===== config.mk =====
export PLATFORM = asap7
export DESIGN_NAME = vend_ctrl_n
export DESIGN_NICKNAME = d
export VERILOG_FILES = /design/src/rtl/vend_pkg.sv /design/src/rtl/edge_pulse.sv /design/src/rtl/vend_ctrl_n.sv
export SDC_FILE = /design/constraint.sdc
export NUM_CORES = 1
export LEC_CHECK = 0
export BUFFER_PORTS_ARGS = -buffer_cell BUFx2_ASAP7_75t_R
export CORE_MARGIN = 1
export CORE_UTILIZATION = 30
export CORNER = WC
export CTS_CLUSTER_SIZE = 16
export DETAILED_ROUTE_END_ITERATION = 8
export PLACE_DENSITY = 0.52
export SLEW_MARGIN = 40
export SYNTH_ARGS = -nofsm -noshare
export SYNTH_HDL_FRONTEND = slang
export SYNTH_SLANG_ARGS = --single-unit

===== constraint.sdc =====
# times in ps, capacitances in fF
create_clock -name clk -period 1690 [get_ports clk]
set_input_delay 507 -clock clk [delete_from_list [all_inputs] [get_ports clk]]
set_output_delay 507 -clock clk [all_outputs]
set_load 2 [all_outputs]

===== src/rtl/vend_pkg.sv =====
// Shared types and default constants for the vending-machine controller.
package vend_pkg;

  typedef enum logic [1:0] {
    IDLE   = 2'd0,
    BROWSE = 2'd1,
    VEND   = 2'd2,
    CHANGE = 2'd3
  } state_e;

  localparam int DEF_NUM_ITEMS = 5;
  localparam int DEF_CREDIT_W  = 7;

  // Item 0 (price 8) and coin 0 (value 20) sit in the LSBs.
  localparam logic [DEF_NUM_ITEMS*DEF_CREDIT_W-1:0] DEF_PRICES =
    {7'd7, 7'd5, 7'd6, 7'd10, 7'd8};
  localparam logic [4*DEF_CREDIT_W-1:0] DEF_COIN_VALS =
    {7'd1, 7'd5, 7'd10, 7'd20};

  localparam int BTN_L   = 0;
  localparam int BTN_R   = 1;
  localparam int BTN_C   = 2;
  localparam int BTN_REF = 3;

  function automatic int clog2(input int value);
    int result;
    result = 0;
    for (int p = 1; p < value; p = p * 2) begin
      result = result + 1;
    end
    return (result < 1) ? 1 : result;
  endfunction

endpackage


===== src/rtl/edge_pulse.sv =====
// Registered rising-edge detector: pulse_o is high for one cycle, one cycle after din_i rises.
module edge_pulse #(
  parameter int WIDTH = 4
) (
  input  logic             clk,
  input  logic             rst,
  input  logic [WIDTH-1:0] din_i,
  output logic [WIDTH-1:0] pulse_o
);

  logic [WIDTH-1:0] prev_q;
  logic [WIDTH-1:0] pulse_q;

  always_ff @(posedge clk) begin
    if (!rst) begin
      prev_q  <= '0;
      pulse_q <= '0;
    end else begin
      prev_q  <= din_i;
      pulse_q <= din_i & ~prev_q;
    end
  end

  assign pulse_o = pulse_q;

endmodule


===== src/rtl/vend_ctrl_n.sv =====
// Vending-machine controller: coin credit, product browse, vend and change handshakes,
// idle auto-refund. Panel and coin inputs are edge-detected before use.
module vend_ctrl_n
  import vend_pkg::*;
#(
  parameter int NUM_ITEMS   = DEF_NUM_ITEMS,
  parameter int CREDIT_W    = DEF_CREDIT_W,
  parameter int MAX_CREDIT  = 99,
  parameter logic [NUM_ITEMS*CREDIT_W-1:0] PRICES    = DEF_PRICES,
  parameter logic [4*CREDIT_W-1:0]         COIN_VALS = DEF_COIN_VALS,
  parameter int TIMEOUT_CYC = 50_000_000,
  localparam int SEL_W = clog2(NUM_ITEMS)
) (
  input  logic                 clk,
  input  logic                 rst,
  input  logic [3:0]           coin,
  input  logic                 btn_l,
  input  logic                 btn_r,
  input  logic                 btn_c,
  input  logic                 btn_refund,
  input  logic                 vend_ready,
  input  logic                 change_ready,
  output logic [CREDIT_W-1:0]  credit,
  output logic [SEL_W-1:0]     sel_idx,
  output logic [CREDIT_W-1:0]  sel_price,
  output logic [NUM_ITEMS-1:0] affordable,
  output logic                 vend_valid,
  output logic [SEL_W-1:0]     vend_idx,
  output logic                 change_valid,
  output logic [CREDIT_W-1:0]  change_amt,
  output logic                 coin_reject,
  output logic                 deny
);

  localparam int TMO_W = clog2(TIMEOUT_CYC + 1);
  localparam logic [TMO_W-1:0] TMO_LAST = TMO_W'((TIMEOUT_CYC == 0) ? 0 : TIMEOUT_CYC - 1);
  localparam logic [SEL_W-1:0] SEL_LAST = SEL_W'(NUM_ITEMS - 1);

  state_e               state_q, state_d;
  logic [CREDIT_W-1:0]  credit_q, credit_d;
  logic [SEL_W-1:0]     sel_q, sel_d;
  logic [SEL_W-1:0]     vend_idx_q, vend_idx_d;
  logic                 vend_valid_q, vend_valid_d;
  logic                 change_valid_q, change_valid_d;
  logic [CREDIT_W-1:0]  change_amt_q, change_amt_d;
  logic                 coin_reject_q, coin_reject_d;
  logic                 deny_q, deny_d;
  logic [TMO_W-1:0]     tmo_q, tmo_d;

  logic [3:0]           coin_edge_s;
  logic [3:0]           btn_edge_s;
  logic [CREDIT_W-1:0]  coin_val_s;
  logic [CREDIT_W:0]    coin_sum_s;
  logic                 coin_ok_s;
  logic                 coin_take_s;
  logic                 tmo_hit_s;
  logic [CREDIT_W-1:0]  vend_price_s;
  logic [CREDIT_W-1:0]  rem_s;

  function automatic logic [CREDIT_W-1:0] price_of(input logic [SEL_W-1:0] idx);
    logic [CREDIT_W-1:0] p;
    p = '0;
    for (int i = 0; i < NUM_ITEMS; i++) begin
      p = (idx == SEL_W'(i)) ? PRICES[i*CREDIT_W +: CREDIT_W] : p;
    end
    return p;
  endfunction

  edge_pulse #(.WIDTH(4)) u_coin_edge (
    .clk     (clk),
    .rst     (rst),
    .din_i   (coin),
    .pulse_o (coin_edge_s)
  );

  edge_pulse #(.WIDTH(4)) u_btn_edge (
    .clk     (clk),
    .rst     (rst),
    .din_i   ({btn_refund, btn_c, btn_r, btn_l}),
    .pulse_o (btn_edge_s)
  );

  always_comb begin
    coin_val_s = '0;
    for (int i = 0; i < 4; i++) begin
      coin_val_s = coin_val_s | (coin_edge_s[i] ? COIN_VALS[i*CREDIT_W +: CREDIT_W] : '0);
    end
    coin_sum_s   = {1'b0, credit_q} + {1'b0, coin_val_s};
    // Exactly one coin edge this cycle and the result fits under the ceiling.
    coin_ok_s    = (coin_edge_s != 4'd0) && ((coin_edge_s & (coin_edge_s - 4'd1)) == 4'd0) &&
                   (coin_sum_s <= (CREDIT_W+1)'(MAX_CREDIT));
    tmo_hit_s    = (TIMEOUT_CYC != 0) && (state_q == BROWSE) && (tmo_q == TMO_LAST);
    vend_price_s = price_of(vend_idx_q);
    rem_s        = (credit_q >= vend_price_s) ? credit_q - vend_price_s : '0;
    sel_price    = price_of(sel_q);
    for (int i = 0; i < NUM_ITEMS; i++) begin
      affordable[i] = credit_q >= PRICES[i*CREDIT_W +: CREDIT_W];
    end
  end

  always_comb begin
    state_d        = state_q;
    credit_d       = credit_q;
    sel_d          = sel_q;
    vend_idx_d     = vend_idx_q;
    vend_valid_d   = vend_valid_q;
    change_valid_d = change_valid_q;
    change_amt_d   = change_amt_q;
    coin_reject_d  = 1'b0;
    deny_d         = 1'b0;
    coin_take_s    = 1'b0;
    tmo_d          = (state_q == BROWSE) ? tmo_q + TMO_W'(1) : '0;

    case (state_q)
      IDLE, BROWSE: begin
        if (btn_edge_s[BTN_L] && !btn_edge_s[BTN_R]) begin
          sel_d = (sel_q == '0) ? SEL_LAST : sel_q - SEL_W'(1);
        end else if (btn_edge_s[BTN_R] && !btn_edge_s[BTN_L]) begin
          sel_d = (sel_q == SEL_LAST) ? '0 : sel_q + SEL_W'(1);
        end else begin
          sel_d = sel_q;
        end

        // Leaving BROWSE this cycle: coins arriving alongside are refused.
        if ((state_q == BROWSE) && (btn_edge_s[BTN_REF] || tmo_hit_s)) begin
          state_d        = CHANGE;
          change_valid_d = 1'b1;
          change_amt_d   = credit_q;
          coin_reject_d  = |coin_edge_s;
        end else if ((state_q == BROWSE) && btn_edge_s[BTN_C] && (credit_q >= sel_price)) begin
          state_d       = VEND;
          vend_valid_d  = 1'b1;
          vend_idx_d    = sel_q;
          coin_reject_d = |coin_edge_s;
        end else begin
          deny_d = btn_edge_s[BTN_C];
          if (coin_ok_s) begin
            credit_d    = coin_sum_s[CREDIT_W-1:0];
            state_d     = BROWSE;
            coin_take_s = 1'b1;
          end else begin
            coin_reject_d = |coin_edge_s;
          end
        end
      end
      VEND: begin
        coin_reject_d = |coin_edge_s;
        if (vend_valid_q && vend_ready) begin
          credit_d     = rem_s;
          vend_valid_d = 1'b0;
          state_d      = (rem_s != '0) ? BROWSE : IDLE;
        end else begin
          state_d = VEND;
        end
      end
      CHANGE: begin
        coin_reject_d = |coin_edge_s;
        if (change_valid_q && change_ready) begin
          credit_d       = '0;
          change_valid_d = 1'b0;
          change_amt_d   = '0;
          state_d        = IDLE;
        end else begin
          state_d = CHANGE;
        end
      end
      default: begin
        state_d = IDLE;
      end
    endcase

    if (coin_take_s || (btn_edge_s != 4'd0) || ((state_d == BROWSE) && (state_q != BROWSE))) begin
      tmo_d = '0;
    end else begin
      tmo_d = tmo_d;
    end
  end

  always_ff @(posedge clk) begin
    if (!rst) begin
      state_q        <= IDLE;
      credit_q       <= '0;
      sel_q          <= '0;
      vend_idx_q     <= '0;
      vend_valid_q   <= 1'b0;
      change_valid_q <= 1'b0;
      change_amt_q   <= '0;
      coin_reject_q  <= 1'b0;
      deny_q         <= 1'b0;
      tmo_q          <= '0;
    end else begin
      state_q        <= state_d;
      credit_q       <= credit_d;
      sel_q          <= sel_d;
      vend_idx_q     <= vend_idx_d;
      vend_valid_q   <= vend_valid_d;
      change_valid_q <= change_valid_d;
      change_amt_q   <= change_amt_d;
      coin_reject_q  <= coin_reject_d;
      deny_q         <= deny_d;
      tmo_q          <= tmo_d;
    end
  end

  assign credit       = credit_q;
  assign sel_idx      = sel_q;
  assign vend_valid   = vend_valid_q;
  assign vend_idx     = vend_idx_q;
  assign change_valid = change_valid_q;
  assign change_amt   = change_amt_q;
  assign coin_reject  = coin_reject_q;
  assign deny         = deny_q;

endmodule


Yosys cells after proc, flatten, opt, wreduce, memory -nomap -nowiden --
Index checks and enable logic that the tools add are counted.
Storage, ports and cells: flip-flop bits (word level) 68, bits of input ports 12, output and inout port bits 36, word-level logic and storage cells 146
Cells by class: $add $sub $neg 6, $lt $le $gt $ge 8, equal/unequal tests 21, multiplexer cells 49, bitwise operators 12, reduce and logical (&&, ||, !) cells 36
Operator list (number):
- 7-bit two-way mux | 7
- 4-bit two-way mux | 11
- 26-bit by 1-bit adder with 26-bit output (second input constant) | 1
- 26-bit == test (second input constant) | 1
- 7-bit by 3-bit >= comparator with 1-bit output (second input constant) | 3
- 7-bit one-hot mux with 3 select lines | 1
- 3-bit two-way mux | 5
- 7-bit by 4-bit >= comparator with 1-bit output | 2
- 7-bit by 4-bit >= comparator with 1-bit output (second input constant) | 2
- 1-bit two-way mux | 14
- 2-bit inequality test (second input constant) | 7
- 7-bit one-hot mux with 2 select lines | 1
- 4-bit bitwise AND | 3
- 3-bit by 2-bit == test with 1-bit output (second input constant) | 4
- 1-bit logical AND | 11
- 2-bit two-way mux | 5
- 7-bit by 5-bit adder with 8-bit output | 1
- 8-bit by 7-bit less-or-equal comparator with 1-bit output (second input constant) | 1
- 4-bit inverter | 2
- 4-bit nonzero test | 2
- 4-bit OR reduction | 2
- 7-bit nonzero test | 1
- 7-bit by 4-bit subtractor with 7-bit output | 1
- 3-bit by 1-bit == test with 1-bit output (second input constant) | 2
- other kinds (26) | 42

Depth between registers and ports, before layout --
Gate-level depths: netlist of the first run.
word-level depth 16, depth in mapped cells 13, mapped depth without buffers 12

Modules after synthesis --
Synthesis of the first run repeated with hierarchy kept, for this count alone.
Second synthesis, totals: cells, all modules 457, area total of the unflattened synthesis 56.789 um2
Modules (own cells, without submodules):
- vend_ctrl_n | instances 1, cells an instance 417, area each 50.257 um2, seq. area each 15.163 um2
- edge_pulse | instances 2, cells an instance 20, area each 3.266 um2, seq. area each 2.333 um2

Least setup slack after synthesis of the first run --
No wires, ideal clock.
path type reg-to-output, start register credit_q[4] (netlist: credit[4]), end output port affordable[3], arrival time 339.0 ps, data required time 1183.0 ps, setup slack 844.0 ps, cell stages (with the launch flop) 7, path buffers 1, cells stage by stage DFFHQNx1 -> BUFx2 -> AND3x1 -> AND2x2 -> INVx1 -> AO21x1 -> AO21x1
Between the ends: longest elaborated chain between the ends 1
Ends and longest elaborated chain:
- start: declaration | RTL line vend_ctrl_n.sv:40 | logic [CREDIT_W-1:0] credit_q, credit_d;
- start signal: assignment | RTL line vend_ctrl_n.sv:193 | credit_q <= credit_d;
- 7-bit by 3-bit >= comparator with 1-bit output | RTL line vend_ctrl_n.sv:97 | affordable[i] = credit_q >= PRICES[i*CREDIT_W +: CREDIT_W];
- end: declaration | RTL line vend_ctrl_n.sv:26 | output logic [NUM_ITEMS-1:0] affordable,
Every way passes these cells.

Final worst setup path of the first run --
Same ends and word-level chain as after synthesis.

==> results of run 1 <==
per-layer routing:
layer  track usage [%]  up-vias
M1                   -     1495
M2                11.8     2069
M3                11.3      147
M4                1.90       47
M5                1.84        0
M6                   0        0
M7                   0        -
final cells by class:
cell class | count | area (sq um)
fillers | 887 | 121
multi-input cells | 280 | 30.9
flip-flops and latches | 68 | 19.8
repair buffers | 49 | 3.75
well taps | 100 | 2.92
clock buffers | 13 | 2.03
inverters | 42 | 1.84
clock inverters | 3 | 0.248
tie cells | 3 | 0.131
worst max-delay path, delay by kind of cell, from the launching register on:
kind | cells | cell delay, ps
AOI/OAI and AO/OA | 2 | 75
buffers and inverters | 2 | 52
DFF | 1 | 129
and+or+nand+nor | 2 | 135
cells in the final DEF, fill, tap and decap left out, drive strengths merged, types with 8 or more instances in the layout:
cell type | netlist | layout
DFFHQN | 68 | 68
BUF | 43 | 62
INV | 42 | 45
AND3 | 37 | 37
NAND2 | 34 | 34
AND2 | 32 | 32
OA211 | 20 | 20
OR3 | 19 | 19
AO21 | 17 | 17
OAI21 | 16 | 16
OR2 | 13 | 13
XNOR2 | 13 | 13
OA21 | 9 | 9
XOR2 | 9 | 9
OAI22 | 8 | 8
where the power goes:
group          total [W]  internal (W)  leakage [nW]  switching (W)
registers      0.0000453     0.0000405           179     0.00000457
clock network  0.0000331     0.0000191          42.3      0.0000140
logic          0.0000375     0.0000188           543      0.0000181
total           0.000116     0.0000785           765      0.0000367
worst min-delay path by stage:
| stage | slack (ps) | cells past startpoint | end | startpoint |
|---|---|---|---|---|
| floorplan | 74 | 1 | u_btn_edge.pulse_o[0] | u_btn_edge.prev_q[0] |
| global placement | 76 | 1 | u_btn_edge.pulse_o[2] | u_btn_edge.prev_q[2] |
| detailed placement | 75 | 1 | u_coin_edge.pulse_o[2] | u_coin_edge.prev_q[2] |
| CTS | 71 | 1 | u_btn_edge.pulse_o[2] | u_btn_edge.prev_q[2] |
| global route | 73 | 1 | u_btn_edge.pulse_o[2] | u_btn_edge.prev_q[2] |
| finish | 71 | 1 | u_btn_edge.pulse_o[2] | u_btn_edge.prev_q[2] |
kinds of logic after synthesis:
| family | Yosys count |
|---|---|
| compound gates | 96 |
| xor+xnor | 22 |
| fa+ha+maj | 7 |
| buf+inv | 85 |
| flops | 68 |
| other cells | 1 |
| simple gates | 155 |
registers in the layout, summed over array words and instances (netlist names), 4 cells and up:
name and flops:
change_amt 7, credit 7, tmo_q 26, u_btn_edge.prev_q 4
u_btn_edge.pulse_o 4, u_coin_edge.prev_q 4, u_coin_edge.pulse_o 4
stage by stage:
step	instance area, sq um	utilization (%)
6_report	61.6	33.7
5_1_grt	61.6	33.7
4_1_cts	61.4	33.6
3_5_place_dp	59.1	32.3
3_3_place_gp	58.8	32.2
2_1_floorplan	55.8	-
==> reports/metrics.cfg, run 1 <==
[synthesis]
async_reset_ff_share_pct = 0
synth_area_per_cell_sq_um = 0.128
synth_simple_gate_area_share_pct = 25.1
yosys-top-cells-count = 68 x DFFHQNx1, 42 x INVx1, 41 x BUFx2
synth_top_area_cell = DFFHQNx1
synth_compound_gate_area_share_pct = 21.8
synth.most_common_cell = DFFHQNx1
synth-xor-area-share_pct = 6.36
synthFlopType = DFFHQNx1
synth.area.top_cells = DFFHQNx1 36%, AND3x1 5.7%, BUFx2 5.4%
ys_warn_count = 1
synth_comb_area_leader = simple AND/OR/NAND/NOR gates
netlist.area_leader.share_pct = 35.6
synthAdderAreaFrac_pct = 2.17
synth.distinct_cells = 38
ys_ff_latch = 68
syn_area_sq_um = 55.7
syn_inst = 434
ys_seq_area_share_pct = 35.6

[sta]
rsz0062_at_grt = false
relSlewSlack_pct = 46.9
hold_slack_ps = 71.4
clock_skew_ps = 6.75
finalSetupTns_ps = 0
fin_ws_ps = 698
min_period_ps = 992
tightest_slew_ps = 170
finalCritPeriodShare_pct = 58.7
hold_violations = 0
finalSetupViolations = 0
fmax_ghz = 1.01
slew_viol_final = 0

[drt]
wl_m2_um = 441
drc = 0
dr_wl_m4_um = 60
drtPass1Iterations = 4
wl_m3_um = 549
ant_nets = 0
drt_iter0_drc = 99
wl_per_cell_um = 1.95
vias_per_cell = 6.73
wl_um = 1090
route.top_layer_used = M5
vias = 3758

[clock_network]
cts.repair.resized = 0
path_clk_slew_ps = 35
cts_setup_buffers = 0
cts_num_sinks = 68
cts_made_buffers = 9
clockRootBuffer = BUFx4
insertion_delay_ps = 93
holdBufCountCts = 0
clock_path_buffers = 2
htree_num_levels = 3
cts_tree = built

[placed_design]
place_ws_ps = 803
gp_congestion = 0.538
numPortBuffers = 44
place_inst = 540
dp_hpwl_um = 823

[job]
drv_cap = 0

[die]
fp.coreArea_sq_um = 183
fp-row-count = 50
die-area_sq_um = 244
fp.dieH_um = 15.6
die_x_um = 15.6
pin_count = 48
initial_core_util_pct = 30.5

[worst_hold_path]
hp-class = reg -> reg

[power]
leakage_nw = 765
p_total_w = 0.000116
powerDensity_nw_per_um2 = 1880
peakVddDrop_mv = 0.655

[setup_path]
max_stage_delay_ps = 129
cp-start-kind = flop
worstPathRequired_ps = 1183
rrSetupSlack_ps = 972
cpMostUsedCell = AO21x1
reg2reg_from = credit[0]
cp-end-kind = output pin
cp.arrival_ps = 485
cpMaxStageDelayCell = DFFHQNx1
crit_end = affordable[3]
cp_cell_sequence = AND3x1, AND2x2, INVx1, AO21x1, AO21x1, BUFx2
crit_type = reg -> out
crit_fanout = 9
reg2reg_to = tmo_q[16]
reg2reg_depth = 9
setup.worst_path.start = credit[4]

[cells_and_area]
drive_gt1_share_pct = 38.2
instances_no_fill = 558
antenna_cells = 0
syn_to_final_growth_pct = 10.5
layout.nets = 469

[status]
status = complete, no violations

[global_routing]
first_global_vias = 3652
grt_max_degree = 27
grt_overflow = 0
grt_usage_pct = 5.53
grt_pass1_wl_um = 1730

Power figures use the tool's default switching activity.
==> run 2, diff against run 1 <==
- ABC_AREA: unset -> 1
- clock period: 1690 -> 1010 ps (I/O delays scaled with it)
==> reports/metrics.cfg, run 2 <==
[die]
die-area_sq_um = 275  ; was 244 sq um
die_x_um = 16.6  ; was 15.6 um
fp.coreArea_sq_um = 208  ; was 183 sq um
initial_core_util_pct = 30.7  ; was 30.5%
pin_count = 48  ; unchanged
fp.dieH_um = 16.6  ; was 15.6 um
fp-row-count = 53  ; was 50

[clock_network]
cts_setup_buffers = 0  ; unchanged
htree_num_levels = 3  ; unchanged
cts.repair.resized = 0  ; unchanged
holdBufCountCts = 0  ; unchanged
cts_made_buffers = 9  ; unchanged
cts_num_sinks = 68  ; unchanged
insertion_delay_ps = 94  ; was 93 ps
clockRootBuffer = BUFx4  ; unchanged
cts_tree = built  ; unchanged
clock_path_buffers = 2  ; unchanged
path_clk_slew_ps = 38  ; was 35 ps

[setup_path]
max_stage_delay_ps = 127  ; was 129 ps
reg2reg_from = u_coin_edge.pulse_o[2]  ; was credit[0]
rrSetupSlack_ps = 303  ; was 972 ps
cp-end-kind = output pin  ; unchanged
cp-start-kind = flop  ; unchanged
worstPathRequired_ps = 707  ; was 1183 ps
crit_fanout = 6  ; was 9
reg2reg_to = tmo_q[21]  ; was tmo_q[16]
crit_type = reg -> out  ; unchanged
cpMaxStageDelayCell = DFFHQNx1  ; unchanged
cp_cell_sequence = AND3x1, INVx1, OR3x1, AO21x1, BUFx2  ; was AND3x1, AND2x2, INVx1, AO21x1, AO21x1, BUFx2
cp.arrival_ps = 462  ; was 485 ps
reg2reg_depth = 15  ; was 9

[sta]
rsz0062_at_grt = false  ; unchanged
fmax_ghz = 1.31
slew_viol_final = 0  ; unchanged
hold_violations = 0  ; unchanged
tightest_slew_ps = 170  ; about the same
min_period_ps = 765
fin_ws_ps = 245  ; was 698 ps
relSlewSlack_pct = 46.9  ; about the same
clock_skew_ps = 7.02  ; was 6.75 ps
finalCritPeriodShare_pct = 75.7
finalSetupTns_ps = 0  ; unchanged
finalSetupViolations = 0  ; unchanged

[synthesis]
synthFlopType = DFFHQNx1  ; unchanged
netlist.area_leader.share_pct = 31.0  ; was 35.6%
synth.most_common_cell = DFFHQNx1  ; unchanged
syn_inst = 494  ; was 434
yosys-top-cells-count = 68 x DFFHQNx1, 64 x INVx1, 47 x NOR2x1  ; was 68 x DFFHQNx1, 42 x INVx1, 41 x BUFx2
synth_top_area_cell = DFFHQNx1  ; unchanged
ys_ff_latch = 68  ; unchanged
async_reset_ff_share_pct = 0  ; unchanged
ys_warn_count = 1  ; unchanged
syn_area_sq_um = 63.9  ; was 55.7 sq um
ys_seq_area_share_pct = 31.0  ; was 35.6%
synth.area.top_cells = DFFHQNx1 31%, NOR2x1 6.4%, NOR2x2 5.0%  ; was DFFHQNx1 36%, AND3x1 5.7%, BUFx2 5.4%
synth.distinct_cells = 37  ; was 38
synth_area_per_cell_sq_um = 0.129  ; was 0.128 sq um

[cells_and_area]
largest_register_ffs = 26  ; unchanged
layout.nets = 550  ; was 469
mostFrequentLayoutCell = DFFHQNx1  ; unchanged
mostFrequentLayoutCells = 67 x DFFHQNx1, 63 x INVx1, 47 x NOR2x1  ; was 68 x DFFHQNx1, 45 x BUFx2, 42 x INVx1
drive_gt1_share_pct = 34.1  ; was 38.2%
syn_to_final_growth_pct = 10.4  ; was 10.5%
antenna_cells = 0  ; unchanged
regMostFlops = tmo_q  ; unchanged

[drt]
drt_iter0_drc = 73  ; was 99
drtPass1Iterations = 4  ; unchanged
vias = 3942  ; was 3758
drc = 0  ; unchanged
wl_um = 1150  ; was 1090 um
ant_nets = 0  ; unchanged
vias_per_cell = 6.11  ; was 6.73
wl_per_cell_um = 1.78  ; was 1.95 um

[global_routing]
grt_usage_pct = 5.19  ; was 5.53%
first_global_vias = 3737  ; was 3652
grt_overflow = 0  ; unchanged
grt_max_degree = 35  ; was 27
grt_pass1_wl_um = 1840  ; was 1730 um

[status]
status = complete, no violations  ; unchanged

[worst_hold_path]
hp-start = u_coin_edge.prev_q[1]  ; was u_btn_edge.prev_q[2]
worstHoldPathCells = 1  ; unchanged
hp-class = reg -> reg  ; unchanged
min_to = u_coin_edge.pulse_o[1]  ; was u_btn_edge.pulse_o[2]

[power]
peakVddDrop_mv = 0.691  ; was 0.655 mV
p_comb_share_pct = 28.7  ; was 32.3%
internal-power_w = 0.000111  ; was 0.0000785 W
p_sw_w = 0.0000567  ; was 0.0000367 W
powerDensity_nw_per_um2 = 2390  ; was 1880 nW/um^2
power_frac_seq_pct = 42.5  ; was 39.1%
pwr-share-clk_pct = 28.8  ; was 28.6%
leakage_nw = 871  ; was 765 nW
swShare_pct = 33.7  ; was 31.6%

[placed_design]
numPortBuffers = 44  ; unchanged
place_ws_ps = 340  ; was 803 ps
dp_hpwl_um = 913  ; was 823 um
gp_congestion = 0.536  ; was 0.538

[job]
drv_cap = 0  ; unchanged

## run 2: cell count changes after synthesis, sizes merged, moves of 8 or more
cell / previous run / this run
AO21: 17 / 31
OR3: 19 / 7
NOR2: 6 / 69
AOI21: 2 / 25
AND3: 37 / 23
INV: 42 / 72
NOR3: 1 / 11
NAND3: 1 / 16
OA211: 20 / 3
BUF: 43 / 24
XOR2: 9 / 17
OR2: 13 / 1
## run 2: through the flow
stage / utilization [%] / area, sq um / power (W) / std cells / hold WS [ps]
finish: 33.9 / 70.5 / 0.000168 / 645 / 75.2
global route: 33.9 / 70.5 / 0.000174 / 645 / 78.3
CTS: 33.5 / 69.7 / 0.000168 / 641 / 75.5
detailed placement: 32.6 / 67.8 / 0.000122 / 625 / 75.5
global placement: 32.5 / 67.6 / 0.000121 / 623 / 75.2
floorplan: - / 64.0 / 0.000115 / 496 / 74.2
## run 2: layout make-up
class / count / area, sq um
clock buffers: 12 / 1.55
clock inverters: 4 / 0.350
fillers: 1000 / 137
inverters: 72 / 3.41
multi-input cells: 329 / 37.8
flip-flops and latches: 68 / 19.8
well taps: 106 / 3.09
tie cells: 3 / 0.131
repair buffers: 51 / 4.32
## run 2: cell families after synthesis
logic type	share of synthesized area [%]
compound gates	17.1
xor+xnor	6.30
fa+ha+maj	1.28
buf+inv	9.70
flops	31.0
other cells	0.0685
simple gates	34.5
## run 2: routing by layer
metal | track usage [%] | up-vias | wire, um
M7 | 0 | - | 0
M6 | 0 | 0 | 0
M5 | 1.92 | 0 | 38
M4 | 1.36 | 45 | 62
M3 | 9.44 | 137 | 517
M2 | 12.7 | 2131 | 532
M1 | - | 1629 | -
## run 2: worst max-delay path by stage
stage	start	end	slack, ps
floorplan	credit[4]	affordable[3]	407
global placement	credit[2]	tmo_q[21]	330
detailed placement	u_coin_edge.pulse_o[2]	tmo_q[21]	340
CTS	credit[4]	affordable[3]	241
global route	credit[4]	affordable[3]	224
finish	credit[4]	affordable[3]	245
## run 2: worst max-delay path: cells and delay by family, from the launching register on
| kind | cells | cell delay [ps] |
|---|---|---|
| simple gates | 2 | 130 |
| buf+inv | 2 | 74 |
| flops | 1 | 127 |
| compound gates | 1 | 36 |
## run 2: power by group through the flow
stage	logic [W]	clock network [W]	registers, W
after floorplan	0.0000446	0	0.0000707
after global placement	0.0000471	0	0.0000743
after detailed placement	0.0000472	0	0.0000744
after CTS	0.0000474	0.0000492	0.0000719
after global routing	0.0000506	0.0000513	0.0000717
final	0.0000483	0.0000484	0.0000715
==> run 3, diff against run 2 <==
- PLACE_DENSITY: 0.52 -> 0.54
- clock period: 1010 -> 660 ps (I/O delays scaled with it)
==> reports/metrics.cfg, run 3 (synthesis gave the netlist of run 2 again) <==
[worst_hold_path]
hp-start = u_btn_edge.prev_q[3]  ; was u_coin_edge.prev_q[1]
min_to = u_btn_edge.pulse_o[3]  ; was u_coin_edge.pulse_o[1]
worstHoldPathCells = 1  ; unchanged
hp-class = reg -> reg  ; unchanged

[die]
pin_count = 48  ; unchanged
die_x_um = 16.6  ; unchanged
initial_core_util_pct = 30.7  ; unchanged
fp-row-count = 53  ; unchanged
fp.dieH_um = 16.6  ; unchanged
die-area_sq_um = 275  ; unchanged
fp.coreArea_sq_um = 208  ; unchanged

[placed_design]
gp_congestion = 0.538  ; was 0.536
numPortBuffers = 44  ; unchanged
placed_area_sq_um = 68.5  ; was 67.8 sq um
dp_hpwl_um = 913  ; unchanged

[setup_path]
crit_type = reg -> out  ; unchanged
crit_fanout = 8  ; was 6
rrSetupSlack_ps = 36  ; was 303 ps
cp.arrival_ps = 432  ; was 462 ps
reg2reg_to = tmo_q[5]  ; was tmo_q[21]
cp-start-kind = flop  ; unchanged
reg2reg_from = u_coin_edge.pulse_o[3]  ; was u_coin_edge.pulse_o[2]
cp-end-kind = output pin  ; unchanged
worstPathRequired_ps = 462  ; was 707 ps
reg2reg_depth = 13  ; was 15

[drt]
vias = 4000  ; was 3942
wl_um = 1150  ; about the same
vias_per_cell = 6.13  ; was 6.11
wl_per_cell_um = 1.77  ; was 1.78 um
ant_nets = 0  ; unchanged
drtPass1Iterations = 2  ; was 4
drc = 0  ; unchanged
drt_iter0_drc = 35  ; was 73

[cells_and_area]
drive_gt1_share_pct = 34.8  ; was 34.1%
mostFrequentLayoutCells = 68 x DFFHQNx1, 64 x INVx1, 57 x BUFx2  ; was 67 x DFFHQNx1, 63 x INVx1, 47 x NOR2x1
layout.nets = 558  ; was 550
fillers = 1001  ; was 1000
stdcell_area_sq_um = 70.5  ; about the same
regMostFlops = tmo_q  ; unchanged
antenna_cells = 0  ; unchanged
mostFrequentLayoutCell = DFFHQNx1  ; unchanged
syn_to_final_growth_pct = 10.4  ; about the same
final_util_pct = 33.9  ; about the same
largest_register_ffs = 26  ; unchanged

[sta]
min_period_ps = 630
finalCritPeriodShare_pct = 95.4
hold_violations = 0  ; unchanged
finalSetupViolations = 0  ; unchanged
slew_viol_final = 0  ; unchanged
finalSetupTns_ps = 0  ; unchanged
clock_skew_ps = 5.59  ; was 7.02 ps
fmax_ghz = 1.59
rsz0062_at_grt = false  ; unchanged
relSlewSlack_pct = 51.7  ; was 46.9%
tightest_slew_ps = 155  ; was 170 ps

[global_routing]
grt_pass1_wl_um = 1870  ; was 1840 um
grt_overflow = 0  ; unchanged
first_global_vias = 3813  ; was 3737
grt_usage_pct = 5.27  ; was 5.19%
grt_max_degree = 27  ; was 35

[job]
drv_cap = 0  ; unchanged

[power]
p_total_w = 0.000254  ; was 0.000168 W
peakVddDrop_mv = 1.36  ; was 0.691 mV
powerDensity_nw_per_um2 = 3600  ; was 2390 nW/um^2
leakage_nw = 859  ; was 871 nW

[clock_network]
cts_tree = built  ; unchanged
insertion_delay_ps = 92  ; was 94 ps
htree_num_levels = 3  ; unchanged
clock_path_buffers = 2  ; unchanged
cts_made_buffers = 9  ; unchanged
path_clk_slew_ps = 33  ; was 38 ps
clockRootBuffer = BUFx4  ; unchanged
cts_num_sinks = 68  ; unchanged
holdBufCountCts = 0  ; unchanged

[status]
status = complete, no violations  ; unchanged

-- run 3: changes by cell type in the layout (fill, tap and decap cells not counted), moves of 2 or more --
cell     previous run  this run
INVx3               3         1
INVx5               2         0
BUFx2              45        57
BUFx16f             2         0
-- run 3: area by class of cell --
type	instances	area, sq um	area share, %
tie	3	0.131	0.186
clock buffer	15	1.81	2.56
multi-input combinational	329	37.8	53.6
timing repair buffer	59	4.43	6.28
sequential	68	19.8	28.1
tap	106	3.09	4.38
inverter	72	3.40	4.82
-- run 3: stage by stage --
step                setup WS, ps  instances  hold WS [ps]
floorplan                   61.8        496          74.2
global placement            66.8        632          75.1
detailed placement          56.1        634          75.6
CTS                         6.10        649          73.9
global route                11.8        652          76.5
finish                      30.2        652          72.9
-- run 3: how the worst max path moves through the flow --
stage / depth (start not counted) / end / slack, ps / startpoint
after floorplan: 14 / tmo_q[24] / 62 / u_coin_edge.pulse_o[2]
after global placement: 13 / tmo_q[17] / 67 / u_coin_edge.pulse_o[2]
after detailed placement: 13 / tmo_q[21] / 56 / u_coin_edge.pulse_o[3]
after CTS: 5 / affordable[3] / 6 / credit[5]
after global routing: 5 / affordable[3] / 12 / credit[2]
final: 5 / affordable[3] / 30 / credit[2]
-- run 3: power by group --
group	internal (W)	total, W	leakage [nW]	switching (W)
registers	0.000102	0.000106	178	0.00000474
logic	0.0000311	0.0000765	649	0.0000448
clock network	0.0000387	0.0000711	31.4	0.0000323
-- run 3: worst max-delay path, cell delays in order (launching register included) --
cell and delay (ps):
DFFHQNx1 99, BUFx2 81, NOR2x1 37, OR3x1 53, AO21x1 35, BUFx2 33
-- run 3: layer usage --
metal	wire, um	vias to the layer above	track usage, %	part of all wire (%)
M1	-	1642	-	-
M2	498	2142	12.5	43
M3	534	174	9.82	46
M4	83	42	1.52	7.2
M5	36	0	1.95	3.1
M6	0	0	0	0
M7	0	-	0	0
-- run 3: what timing repair did --
action | in CTS | in global routing
endpoints found under the setup margin | 0 | 1
setup buffers | 0 | 1
resized for setup | 0 | 1
